$ cat src/rtl/display_segundos.sv
`default_nettype none
// ============================================================================
// Module      : display_segundos
// Description : Converts a binary seconds value to 4-digit BCD with a
//               sequential double-dabble FSM (one shift per clock) and
//               drives a time-multiplexed, active-low 4-digit 7-segment
//               display.
// Ports       : clk      - system clock, rising edge
//               rst_n    - asynchronous active-low reset
//               segundos - binary seconds from the counter [W-1:0]
//               seg      - {g,f,e,d,c,b,a}, active-low
//               an       - digit enables, active-low, an[0] = units
//               bcd      - converted value, [3:0] = units
//               busy     - high while a conversion is in progress
// Revision    : 1.0 - initial release
// ============================================================================
module display_segundos #(
  parameter int W          = 14,
  parameter int CLK_HZ     = 50_000_000,
  parameter int REFRESH_HZ = 1000,
  parameter int BLANK      = 1
) (
  input  logic         clk,
  input  logic         rst_n,
  input  logic [W-1:0] segundos,
  output logic [6:0]   seg,
  output logic [3:0]   an,
  output logic [15:0]  bcd,
  output logic         busy
);

  localparam int DIV = CLK_HZ / REFRESH_HZ;
  localparam int PW  = (DIV > 1) ? $clog2(DIV) : 1;
  localparam int CW  = $clog2(W + 1);
  localparam int SW  = 16 + W;

  typedef enum logic [1:0] {
    S_IDLE  = 2'd0,
    S_SHIFT = 2'd1,
    S_DONE  = 2'd2
  } state_t;

  state_t          r_state;
  logic [13:0]     r_sample;
  logic [SW-1:0]   r_sh;
  logic [CW-1:0]   r_cnt;
  logic [15:0]     r_bcd;
  logic            r_busy;
  logic [PW-1:0]   r_pre;
  logic [1:0]      r_idx;
  logic [3:0]      r_an;
  logic [6:0]      r_seg;

  logic [13:0]     w_ext;
  logic [13:0]     w_clamp;
  logic [SW-1:0]   w_adj;
  logic [3:0]      w_nib;
  logic            w_blank;
  logic [6:0]      w_seg_nxt;

  // The stored sample holds the clamped value, so comparing the clamped input
  // keeps an out-of-range input held steady from re-triggering conversions.
  assign w_ext   = 14'(segundos);
  assign w_clamp = (w_ext > 14'd9999) ? 14'd9999 : w_ext;

  // Double-dabble correction: add 3 to every BCD nibble that is >= 5.
  always_comb begin
    w_adj = r_sh;
    for (int k = 0; k < 4; k++) begin
      if (r_sh[W+4*k +: 4] >= 4'd5) begin
        w_adj[W+4*k +: 4] = r_sh[W+4*k +: 4] + 4'd3;
      end
    end
  end

  // Conversion FSM
  always_ff @(posedge clk or negedge rst_n) begin
    if (!rst_n) begin
      r_state  <= S_IDLE;
      r_sample <= '0;
      r_sh     <= '0;
      r_cnt    <= '0;
      r_bcd    <= '0;
      r_busy   <= 1'b0;
    end else begin
      case (r_state)
        S_IDLE: begin
          if (w_clamp != r_sample) begin
            r_sample <= w_clamp;
            r_sh     <= {16'd0, w_clamp[W-1:0]};
            r_cnt    <= CW'(W);
            r_busy   <= 1'b1;
            r_state  <= S_SHIFT;
          end
        end
        S_SHIFT: begin
          r_sh  <= {w_adj[SW-2:0], 1'b0};
          r_cnt <= r_cnt - 1'b1;
          if (r_cnt == CW'(1)) begin
            r_state <= S_DONE;
          end
        end
        S_DONE: begin
          r_bcd   <= r_sh[SW-1:W];
          r_busy  <= 1'b0;
          r_state <= S_IDLE;
        end
        default: r_state <= S_IDLE;
      endcase
    end
  end

  // Nibble selected by the scan index, plus leading-zero blanking
  always_comb begin
    w_nib   = r_bcd[3:0];
    w_blank = 1'b0;
    case (r_idx)
      2'd0: begin
        w_nib   = r_bcd[3:0];
        w_blank = 1'b0;
      end
      2'd1: begin
        w_nib   = r_bcd[7:4];
        w_blank = (r_bcd[15:4] == 12'd0);
      end
      2'd2: begin
        w_nib   = r_bcd[11:8];
        w_blank = (r_bcd[15:8] == 8'd0);
      end
      default: begin
        w_nib   = r_bcd[15:12];
        w_blank = (r_bcd[15:12] == 4'd0);
      end
    endcase
  end

  always_comb begin
    w_seg_nxt = 7'h7F;
    case (w_nib)
      4'd0: w_seg_nxt = 7'b1000000;
      4'd1: w_seg_nxt = 7'b1111001;
      4'd2: w_seg_nxt = 7'b0100100;
      4'd3: w_seg_nxt = 7'b0110000;
      4'd4: w_seg_nxt = 7'b0011001;
      4'd5: w_seg_nxt = 7'b0010010;
      4'd6: w_seg_nxt = 7'b0000010;
      4'd7: w_seg_nxt = 7'b1111000;
      4'd8: w_seg_nxt = 7'b0000000;
      4'd9: w_seg_nxt = 7'b0010000;
      default: w_seg_nxt = 7'h7F;
    endcase
    if ((BLANK != 0) && w_blank) begin
      w_seg_nxt = 7'h7F;
    end
  end

  // Scan: prescaler wrap advances the digit; an/seg follow one edge later
  always_ff @(posedge clk or negedge rst_n) begin
    if (!rst_n) begin
      r_pre <= '0;
      r_idx <= 2'd0;
      r_an  <= 4'hF;
      r_seg <= 7'h7F;
    end else begin
      if (r_pre == PW'(DIV - 1)) begin
        r_pre <= '0;
        r_idx <= r_idx + 2'd1;
      end else begin
        r_pre <= r_pre + 1'b1;
      end
      r_an  <= ~(4'b0001 << r_idx);
      r_seg <= w_seg_nxt;
    end
  end

  assign seg  = r_seg;
  assign an   = r_an;
  assign bcd  = r_bcd;
  assign busy = r_busy;

endmodule
`default_nettype wire
$ cat config.mk
export PLATFORM = asap7
export DESIGN_NAME = display_segundos
export DESIGN_NICKNAME = d
export VERILOG_FILES = /design/src/rtl/display_segundos.sv
export SDC_FILE = /design/constraint.sdc
export NUM_CORES = 1
export LEC_CHECK = 0
export ABC_AREA = 1
export BUFFER_PORTS_ARGS = -buffer_cell BUFx2_ASAP7_75t_R
export CAP_MARGIN = 30
export CELL_PAD_IN_SITES_DETAIL_PLACEMENT = 1
export CELL_PAD_IN_SITES_GLOBAL_PLACEMENT = 1
export CORE_ASPECT_RATIO = 0.5
export CORE_UTILIZATION = 40
export CORNER = TC
export CTS_CLUSTER_SIZE = 10
export DETAILED_ROUTE_END_ITERATION = 8
export HOLD_SLACK_MARGIN = 6.0
export PLACE_DENSITY = 0.77
export SLEW_MARGIN = 10
export SYNTH_ARGS = -nofsm -noshare
export SYNTH_HDL_FRONTEND = slang
export SYNTH_SLANG_ARGS = --single-unit
$ cat constraint.sdc
# times in ps, capacitances in fF
create_clock -name clk -period 310 [get_ports clk]
set_input_delay 15.5 -clock clk [delete_from_list [all_inputs] [get_ports clk]]
set_output_delay 15.5 -clock clk [all_outputs]
set_load 5 [all_outputs]
==> results of run 1 <==
kinds of logic (layout without fill, tap and decap cells):
group	count (synthesis)	in the layout	synth area share, %
AOI/OAI and AO/OA	160	160	20.91
xor gates and xnor gates	26	26	5.037
buffers and inverters	130	248	8.066
DFF	96	96	43.96
other	1	96	0.05284
and+or+nand+nor	198	198	21.98
sequential cells by signal, indices dropped and copies added (netlist names):
name	count
r_sh	30
bcd	16
r_pre	16
r_sample	14
seg	7
an	4
r_cnt	4
r_idx	2
r_state	2
busy	1
stage by stage:
step	power [mW]	hold WS (ps)	utilization, %	instances	setup WS [ps]
floorplan	1.475	-11.17	-	706	-1.740
global placement	1.646	27.52	47.64	864	-23.40
detailed placement	1.663	27.56	47.64	864	-30.28
CTS	1.870	10.95	49.10	891	2.912
global route	1.949	10.37	49.43	898	-0.1245
finish	1.871	10.06	49.43	898	10.85
worst register-to-register path: stages (launching register included):
cell and delay [ps]:
DFFASRHQNx1 68, XNOR2x2 42, NAND3x1 18, INVx1 15
NAND2x1 14, NOR2x1 16, NAND2x2 14, INVx1 10
AOI21x1 20, BUFx6f 31, NAND2x1 22, OAI21x1 11
path summary, 6_finish.rpt:
kind,end,cells after the start
min in group clk,r_sample[13],5
worst min-delay path,r_sh[18],5
worst max register to register,r_sample[12],11
max in group asynchronous,an[3],5
worst min register to register,r_sample[6],1
worst max-delay path,r_sample[12],11
report_power, final:
part | total (mW) | internal, mW | leakage (nW) | switching (mW)
logic | 1.03 | 0.441 | 53.2 | 0.592
clock network | 0.206 | 0.0755 | 1.92 | 0.131
registers | 0.630 | 0.525 | 16.2 | 0.105
layout make-up:
cell class	count	share of cell area (%)
clock buffer	11	1.163
clock inverter	5	0.8725
inverter	110	4.900
multi-input combinational	384	39.77
sequential	96	36.29
tap	74	2.152
tie	96	4.188
timing repair buffer	122	10.66
Yosys cell counts, types with 9 or more instances:
library cell  instances  area (sq um)
INVx1               107         4.680
XOR2x2               20         3.208
AO21x1               51         4.461
NOR2x1               58         5.074
AND2x2               15         1.312
OR3x1                17         1.487
NAND2x1              74         6.474
AND3x1               14         1.225
OAI21x1              74         8.631
OA21x2                9        0.9185
BUFx2                11        0.8019
AOI21x1              15         1.750
DFFASRHQNx1          96         36.39
timing repair:
item,in CTS,in global routing
pin swaps,3,5
endpoints found under the setup margin,1,34
gates resized for setup,1,3
hold endpoints to repair,30,0
hold buffers,9,0
setup buffers,2,7
metal layers:
layer / vias to the layer above / GRT usage [%] / share of wire, %
M1: 2258 / - / -
M2: 3166 / 16.11 / 40
M3: 177 / 15.10 / 52
M4: 41 / 2.114 / 5.2
M5: 0 / 1.667 / 2.2
M6: 0 / 0 / 0
M7: - / 0 / 0
==> metrics.md, run 1 <==
| Metric | Value |
|---|---|
| CP bufs+invs | 3 |
| CORE AREA | 202.8 sq um |
| NumNets Final | 835 |
| FF+latch area | 36.39 sq um |
| M3 wire length | 808 um |
| Worst-Margin Slew | 145.4 ps |
| CP top delay family | simple AND/OR/NAND/NOR gates |
| Row Count | 37 |
| Largest net degree at the start of global routing | 47 |
| Worst Setup End Kind | flop |
| IO Pins | 44 |
| Syn Area/Cell | 0.1355 sq um |
| Fill count | 1397 |
| Worst R2R Start | r_sample[11] |
| Critical Path Source Type | flop |
| Post-route ant nets | 0 |
| CP peak stage delay | 68 ps |
| Multi-input logic area | 39.88 sq um |
| Reg clk slew, reported paths | 31 ps |
| Clock tree buffer depth | 2 |
| Netlist Area Pre-Place | 82.79 sq um |
| Routed length per instance | 1.718 um |
| Skew final | 5.514 ps |
| GP Congestion | 0.5556 |
| Die W | 22.35 um |
| Pleak | 71.29 nW |
| Final WL | 1543 um |
| Worst min path class | input port to asynchronous set/reset pin |
| Share of layout cells above drive strength 1 | 24.64% |
| Slew Limit Fails | 0 |
| Most common cell after layout, fill and taps aside | INVx1 |
| Via count | 5642 |
| Fin. Hold Viols | 0 |
| Synth Flop Type | DFFASRHQNx1 |
| Final Cycle Share | 96.50% |
| Setup TNS | 0 ps |
| Sink Count | 96 |
| Initial Util | 40.81% |
| DRT iter0 DRCs | 103 |
| Start point of the critical path | r_sample[11] |
| Placed Area | 96.64 sq um |
| CP required | 360 ps |
| Status | complete, no violations |
| Unrepaired setup endpoints after global routing | yes |
| Most frequent cells in the layout | 106 x INVx1, 96 x DFFASRHQNx1, 96 x TIEHIx1 |
| Crit-path slowest cell | DFFASRHQNx1 |
| CP arrival | 349 ps |
| Vias per cell | 6.283 |
| M2 Wirelength | 619 um |
| CP max FO | 17 |
| Syn Inst Count | 611 |
| Crit path cell chain | XNOR2x2 -> NAND3x1 -> INVx1 -> NAND2x1 -> NOR2x1 -> NAND2x2 -> INVx1 -> AOI21x1 -> BUFx6f -> NAND2x1 -> OAI21x1 |
| First-pass GRT wire length | 2566 um |
| Crit path kind | flop to flop |
| Async S/R FF share, synth | 100.0% |
| DIE HEIGHT | 12.17 um |
| Cell area after layout | 100.3 sq um |
| CTS root buf | BUFx4 |
| CTS tree | built |
| Tmin final | 299.2 ps |
| Cell variety after synth | 35 |
| FF+latch count, synth | 96 |
| CTS Buf Count | 9 |
| IO Port Bufs | 43 |
| Synth Warn # | 1 |
| ANT cells | 0 |
| First-pass DRT Iterations | 4 |
| Htree depth | 3 |
| Slew margin rel. | 54.55% |
| DP Wirelength | 1195 um |
| Total GRT Usage | 7.175% |
| GR Overflow Total | 0 |
| Number of global-route vias before repair | 5399 |
| Final setup violation count | 0 |
| DRC | 0 |
| M4 wire length | 80 um |
| Cell Pwr Density | 18660 nW/um^2 |
| Seq/Total Area, Yosys | 43.96% |
| Reg2reg setup slack | 11 ps |
| F_max | 3343 MHz |
| Area growth syn-to-layout | 21.12% |
| Die ar. | 272.0 sq um |
| Max IR drop VDD | 4414 uV |
| Total of max-cap violations | 0 |
| Later-pin clock latency in the skew report | 68 ps |
(Power assumes the default switching activity.)
==> inputs of run 2 (changes only) <==
Settings changed: ABC_AREA 1 to unset.
==> run 2 against run 1 <==
Against the previous run:
- the flow now finishes with violations (negative setup slack)
- sequential share of layout area up 2.1 points
- die area is 4.4% lower
- critical path depth down 3
- core utilization down 0.054 points
- clock-buffer cell count grew 1
- total power decreased by 3.7%
- sequential cell count did not move
- sequential power down 1%
- synthesized area down 5.0%
- synthesized cell count shrank 10%
- first-iteration DRC count up 15%
- critical path type unchanged
- largest power group unchanged
- largest cell class unchanged
==> metrics.md, run 2 <==
| Metric | Value |
|---|---|
| Status | finished with violations (was complete, no violations) |
| Violated checks | negative setup slack |
| Slew margin rel. | 60.21% (was 54.55%) |
| IO Port Bufs | 43 (unchanged) |
| GP Congestion | 0.5761 (was 0.5556) |
| Crit path cell chain | XOR2x2 -> AO32x1 -> AO32x1 -> AND4x2 -> AO31x2 -> BUFx6f -> OR2x2 -> OA21x2 (was XNOR2x2 -> NAND3x1 -> INVx1 -> NAND2x1 -> NOR2x1 -> NAND2x2 -> INVx1 -> AOI21x1 -> BUFx6f -> NAND2x1 -> OAI21x1) |
| Synth Flop Type | DFFASRHQNx1 (unchanged) |
| Most numerous cell in the Yosys netlist | DFFASRHQNx1 (was INVx1) |
| IO Pins | 44 (unchanged) |
| Worst Setup End Kind | flop (unchanged) |
| Cell variety after synth | 33 (was 35) |
| Cell area after layout | 94.86 sq um (was 100.3 sq um) |
| Area growth syn-to-layout | 20.64% (was 21.12%) |
| DP Wirelength | 1171 um (was 1195 um) |
| CTS Buf Count | 9 (unchanged) |
| Fin. Hold Viols | 0 (unchanged) |
| Critical Path Source Type | flop (unchanged) |
| Share of layout cells above drive strength 1 | 33.92% (was 24.64%) |
| Syn Area/Cell | 0.1430 sq um (was 0.1355 sq um) |
| Most flops, register | r_sh (unchanged) |
| Tmin final | 327.8 ps (was 299.2 ps) |
| CP peak stage delay | 71 ps (was 68 ps) |
| CP dominant cell by count | AO32x1 |
| Die ar. | 260.1 sq um (was 272.0 sq um) |
| Later-pin clock latency in the skew report | 68 ps (about the same) |
| Power, Total | 1.802 mW (was 1.871 mW) |
| CP max FO | 5 (was 17) |
| Htree depth | 3 (unchanged) |
| Number of global-route vias before repair | 5264 (was 5399) |
| Sink Count | 96 (unchanged) |
| Syn Inst Count | 550 (was 611) |
| Reg clk slew, reported paths | 30 ps (was 31 ps) |
| Post-route ant nets | 0 (unchanged) |
| DRC | 0 (unchanged) |
| Area leader, netlist | DFFASRHQNx1 (unchanged) |
| Most frequent cells in the layout | 96 x DFFASRHQNx1, 96 x TIEHIx1, 78 x INVx1 (was 106 x INVx1, 96 x DFFASRHQNx1, 96 x TIEHIx1) |
| Largest cells by area after synthesis | DFFASRHQNx1 46%, OA21x2 5.8%, AO21x1 4.9% (was DFFASRHQNx1 44%, OAI21x1 10%, NAND2x1 7.8%) |
| Total GRT Usage | 7.559% (was 7.175%) |
| CORE AREA | 192.1 sq um (was 202.8 sq um) |
| Vias per cell | 6.853 (was 6.283) |
| DIE HEIGHT | 11.91 um (was 12.17 um) |
| Initial Util | 40.93% (was 40.81%) |
| CTS tree | built (unchanged) |
| Final Cycle Share | 105.7% (was 96.50%) |
| Routed length per instance | 1.923 um (was 1.718 um) |
| Setup ws final | -17.77 ps (was 10.85 ps) |
| Seq/Total Area, Yosys | 46.28% (was 43.96%) |
| CP required | 360 ps (about the same) |
| NumNets Final | 754 (was 835) |
| Final WL | 1567 um (was 1543 um) |
| Synth Warn # | 1 (unchanged) |
| First-pass GRT wire length | 2571 um (was 2566 um) |
| FF+latch count, synth | 96 (unchanged) |
| CTS root buf | BUFx4 (unchanged) |
| Clock tree buffer depth | 2 (unchanged) |
| Slew Limit Fails | 0 (unchanged) |
| CP arrival | 378 ps (was 349 ps) |
| DRT iter0 DRCs | 118 (was 103) |
| Number of flip-flops in the largest register | 30 (unchanged) |
| Crit-path slowest cell | DFFASRHQNx1 (unchanged) |
| Post-synth top cells | 96 x DFFASRHQNx1, 80 x INVx1, 45 x OA21x2, 44 x AO21x1, 40 x NAND2x1 (was 107 x INVx1, 96 x DFFASRHQNx1, 74 x NAND2x1, 74 x OAI21x1, 58 x NOR2x1) |
| Largest net degree at the start of global routing | 39 (was 47) |
| Netlist Area Pre-Place | 78.63 sq um (was 82.79 sq um) |
| Worst-Margin Slew | 127.3 ps (was 145.4 ps) |
| Crit path kind | flop to flop (unchanged) |
| Placed Area | 90.50 sq um (was 96.64 sq um) |
| Cell Pwr Density | 19000 nW/um^2 (was 18660 nW/um^2) |
| ANT cells | 0 (unchanged) |
| Pleak | 70.96 nW (was 71.29 nW) |
| Unrepaired setup endpoints after global routing | yes (unchanged) |
| Skew final | 6.141 ps (was 5.514 ps) |
| GR Overflow Total | 0 (unchanged) |
| Final setup violation count | 45 (was 0) |
| Share of the synthesized area in the top cell type | 46.28% (was 43.96%) |
| Die W | 21.83 um (was 22.35 um) |
| Row Count | 36 (was 37) |
| Worst min path class | input port to flop (was input port to asynchronous set/reset pin) |
| Async S/R FF share, synth | 100.0% (unchanged) |
| Total of max-cap violations | 0 (unchanged) |
| F_max | 3051 MHz (was 3343 MHz) |
| First-pass DRT Iterations | 5 (was 4) |
| Via count | 5585 (was 5642) |
| Max IR drop VDD | 4108 uV (was 4414 uV) |
run 2: metal layers:
metal	up-vias	wire (um)	GRT usage [%]
M2	3194	658	17.57
M1	2136	-	-
M3	222	777	15.69
M6	0	0	0
M4	33	105	2.274
M7	-	0	0
M5	0	25	1.195
run 2: through the flow:
stage                     std cells  worst slack, ps  TNS [ps]  hold slack (ps)  utilization [%]
after floorplan                 645           -58.59    -75.12           -11.17                -
after global routing            815           -24.58    -543.2            7.064            49.38
final                           815           -17.77    -327.8            8.203            49.38
after CTS                       811           -15.45    -147.1            6.724            48.99
after global placement          781           -18.43    -444.0            29.11            47.11
after detailed placement        781           -16.79    -392.3            29.29            47.11
run 2: final cells by class:
type | instances | area, sq um
Inverter | 80 | 3.528
Sequential cell | 96 | 36.39
Tie cell | 96 | 4.199
Timing Repair Buffer | 109 | 9.812
Multi-Input combinational cell | 346 | 36.73
Tap cell | 72 | 2.100
Clock buffer | 12 | 1.502
Fill cell | 1305 | 97.25
Clock inverter | 4 | 0.5978
run 2: power breakdown:
part           internal [mW]  switching, mW  leakage, nW  total [mW]
clock                 0.0979          0.131         2.40       0.229
sequential             0.515          0.109         16.3       0.624
combinational          0.487          0.463         52.2       0.950
run 2: logic make-up (layout without fill, tap and decap cells):
logic type / count (synthesis) / after routing / synth area share (%)
AOI/OAI and AO/OA: 153 / 153 / 21.55
xor gates and xnor gates: 31 / 31 / 6.323
adders and majority gates: 1 / 1 / 0.1669
buffers and inverters: 107 / 205 / 7.176
DFF: 96 / 96 / 46.28
other: 1 / 96 / 0.05563
and+or+nand+nor: 161 / 161 / 18.45
run 2: path summary, 6_finish.rpt:
path                                   start           end  slack (ps)  cells after the start
worst max-delay path             r_sample[7]       r_sh[7]         -18                      8
worst min-delay path            segundos[11]  r_sample[11]           8                      5
worst max register to register   r_sample[7]       r_sh[7]         -18                      8
worst min register to register      r_idx[0]         an[0]          55                      1
max in group asynchronous              rst_n         an[3]         207                      5
min in group asynchronous              rst_n      r_sh[26]          10                      5
run 2: critical path, delay by kind of cell (launching register included):
kind                      cells  cell delay [ps]
DFF                           1               71
buffers and inverters         1               26
xor gates and xnor gates      1               39
AOI/OAI and AO/OA             4              113
and+or+nand+nor               2               59
run 2: repair_timing:
action | in CTS | in global routing
hold endpoints to repair | 79 | 0
pin swaps | 14 | 8
hold buffers | 7 | 0
endpoints found under the setup margin | 21 | 49
setup buffers | 5 | 3
cloned | 2 | 1
gates resized for setup | 10 | 15
==> inputs of run 3 (changes only) <==
Settings changed: BUFFER_PORTS_ARGS -buffer_cell BUFx2_ASAP7_75t_R to -buffer_cell BUFx3_ASAP7_75t_R, SETUP_SLACK_MARGIN set to 2.0, SKIP_LAST_GASP set to 1.
==> run 3 against run 2 <==
Against the previous run:
- sequential share of layout area decreased by 0.93 points
- critical path type unchanged
- design area increased by 2.5%
- the flow still finishes with violations (negative setup slack)
- combinational power increased by 3.2%
- critical endpoint is now r_pre[15]
- register-to-register slack about the same
- non-clock buffer count increased by 14
==> metrics.md, run 3 (synthesis gave the netlist of run 2 again) <==
| Metric | Value |
|---|---|
| Status | finished with violations (unchanged) |
| Violated checks | negative setup slack (unchanged) |
| NumNets Final | 769 (was 754) |
| Max IR drop VDD | 4209 uV (was 4108 uV) |
| Unrepaired setup endpoints after global routing | yes (unchanged) |
| CTS tree | built (unchanged) |
| Fin. Hold Viols | 0 (unchanged) |
| DRC | 0 (unchanged) |
| Most common cell after layout, fill and taps aside | BUFx3 |
| DIE HEIGHT | 11.91 um (unchanged) |
| Worst min path class | input port to flop (unchanged) |
| Number of flip-flops in the largest register | 30 (unchanged) |
| WHS Path Cells | 4 (was 5) |
| R2r endpoint | r_pre[15] (was r_sh[7]) |
| DRT iter0 DRCs | 113 (was 118) |
| Placed Area | 92.07 sq um (was 90.50 sq um) |
| Hold Path Origin | segundos[8] (was segundos[11]) |
| Final WL | 1654 um (was 1567 um) |
| DP Wirelength | 1212 um (was 1171 um) |
| Row Count | 36 (unchanged) |
| Reg clk slew, reported paths | 32 ps (was 30 ps) |
| ANT cells | 0 (unchanged) |
| CP max FO | 2 (was 5) |
| Via count | 5661 (was 5585) |
| Htree depth | 3 (unchanged) |
| Post-route ant nets | 0 (unchanged) |
| Total of max-cap violations | 0 (unchanged) |
| Grt M2 use | 18.14% (was 17.57%) |
| IO Pins | 44 (unchanged) |
| Number of global-route vias before repair | 5488 (was 5264) |
| Slew margin rel. | 40.50% (was 60.21%) |
| Worst-Margin Slew | 190.4 ps (was 127.3 ps) |
| CP required | 362 ps (was 360 ps) |
| Worst Setup End Kind | flop (unchanged) |
| Setup ws final | -18.38 ps (was -17.77 ps) |
| Worst R2R Start | r_pre[2] (was r_sample[7]) |
| CTS Buf Count | 9 (unchanged) |
| Die W | 21.83 um (unchanged) |
| First-pass DRT Iterations | 4 (was 5) |
| Die ar. | 260.1 sq um (unchanged) |
| Most frequent cells in the layout | 97 x BUFx3, 96 x DFFASRHQNx1, 96 x TIEHIx1 (was 96 x DFFASRHQNx1, 96 x TIEHIx1, 78 x INVx1) |
| CTS root buf | BUFx4 (unchanged) |
| F_max | 3045 MHz (was 3051 MHz) |
| Vias per cell | 6.820 (was 6.853) |
| Sink Count | 96 (unchanged) |
| Total GRT Usage | 7.985% (was 7.559%) |
| Initial Util | 40.93% (unchanged) |
| Crit path kind | flop to flop (unchanged) |
| Critical Path Source Type | flop (unchanged) |
| Most flops, register | r_sh (unchanged) |
| Pleak | 74.22 nW (was 70.96 nW) |
| Cell area after layout | 97.22 sq um (was 94.86 sq um) |
| CP arrival | 380 ps (was 378 ps) |
| Later-pin clock latency in the skew report | 70 ps (was 68 ps) |
| Reg2reg setup slack | -18 ps (about the same) |
| GP Congestion | 0.5680 (was 0.5761) |
| GRT busiest layer | M2 (unchanged) |
| Clock tree buffer depth | 2 (unchanged) |
| M4 usage | 2.200% (was 2.274%) |
| Routed length per instance | 1.993 um (was 1.923 um) |
| Slew Limit Fails | 0 (unchanged) |
| Final setup violation count | 42 (was 45) |
| Largest net degree at the start of global routing | 38 (was 39) |
| GR Overflow Total | 0 (unchanged) |
| IO Port Bufs | 43 (unchanged) |
| CORE AREA | 192.1 sq um (unchanged) |
| Area growth syn-to-layout | 23.64% (was 20.64%) |
| First-pass GRT wire length | 2668 um (was 2571 um) |
| Skew final | 6.260 ps (was 6.141 ps) |
| Cell Pwr Density | 18780 nW/um^2 (was 19000 nW/um^2) |
| Tmin final | 328.4 ps (was 327.8 ps) |
| M3 global-route usage | 17.13% (was 15.69%) |
| Final Cycle Share | 105.9% (was 105.7%) |
| FF-to-FF path depth | 7 (was 8) |
| Hold path endpoint | r_sample[8] (was r_sample[11]) |
| Share of layout cells above drive strength 1 | 35.36% (was 33.92%) |
| Power, Total | 1.826 mW (was 1.802 mW) |
## run 3: changes by cell type in the layout (fill, tap and decap cells not counted), moves of 2 or more
cell | previous run | this run
BUFx10 | 2 | 0
BUFx2 | 49 | 10
BUFx3 | 45 | 97
BUFx6f | 14 | 16
## run 3: worst max-delay path by stage
stage / from / end / slack, ps / cells after the start
CTS: r_pre[3] / r_pre[15] / -19 / 7
detailed placement: segundos[13] / r_sh[2] / -16 / 10
floorplan: r_pre[0] / r_pre[15] / -59 / 7
global placement: segundos[4] / r_sh[1] / -12 / 9
global route: r_pre[3] / r_pre[15] / -28 / 7
finish: r_pre[2] / r_pre[15] / -18 / 7
## run 3: worst max-delay path, cell delays in order (launching register included)
cell	delay, ps
DFFASRHQNx1	67
OR4x1	43
OR5x1	44
OR4x1	39
OR3x1	33
OR3x1	33
XOR2x2	34
AND2x2	19
## run 3: report_power, final
| group | switching (mW) | total, mW | leakage [nW] | internal [mW] |
|---|---|---|---|---|
| sequential | 0.109 | 0.624 | 16.3 | 0.515 |
| combinational | 0.471 | 0.980 | 55.7 | 0.509 |
| clock | 0.144 | 0.222 | 2.23 | 0.0782 |
| total | 0.724 | 1.83 | 74.2 | 1.10 |
## run 3: timing repair
| action | 4_1_cts | 5_1_grt |
|---|---|---|
| hold endpoints to repair | 41 | 0 |
| setup buffers | 4 | 5 |
| resized for setup | 12 | 12 |
| setup endpoints to repair | 35 | 49 |
| pin swaps | 20 | 4 |
| cloned | 4 | 1 |
| hold buffers | 10 | 0 |
## run 3: metrics by stage
| step | worst slack [ps] | util [%] | hold WS (ps) | instances | TNS, ps |
|---|---|---|---|---|---|
| after floorplan | -58.59 | - | -11.17 | 645 | -74.96 |
| after global placement | -11.86 | 47.93 | 42.42 | 790 | -284.3 |
| after detailed placement | -16.24 | 47.93 | 42.28 | 790 | -445.0 |
| after CTS | -18.90 | 50.13 | 6.088 | 824 | -157.4 |
| after global routing | -27.53 | 50.61 | 6.392 | 830 | -586.5 |
| final | -18.38 | 50.61 | 8.243 | 830 | -263.7 |
## run 3: final cells by class
| cell class | instances | area [sq um] |
|---|---|---|
| Timing Repair Buffer | 123 | 11.55 |
| Fill cell | 1288 | 94.89 |
| Sequential cell | 96 | 36.39 |
| Clock buffer | 10 | 1.094 |
| Clock inverter | 6 | 1.298 |
| Inverter | 80 | 3.528 |
| Multi-Input combinational cell | 347 | 37.06 |
| Tap cell | 72 | 2.100 |
| Tie cell | 96 | 4.199 |
## run 3: routing by layer
| metal | vias up | routed length, um |
|---|---|---|
| M1 | 2169 | - |
| M2 | 3219 | 675 |
| M3 | 240 | 848 |
| M4 | 33 | 103 |
| M5 | 0 | 27 |
| M6 | 0 | 0 |
| M7 | - | 0 |
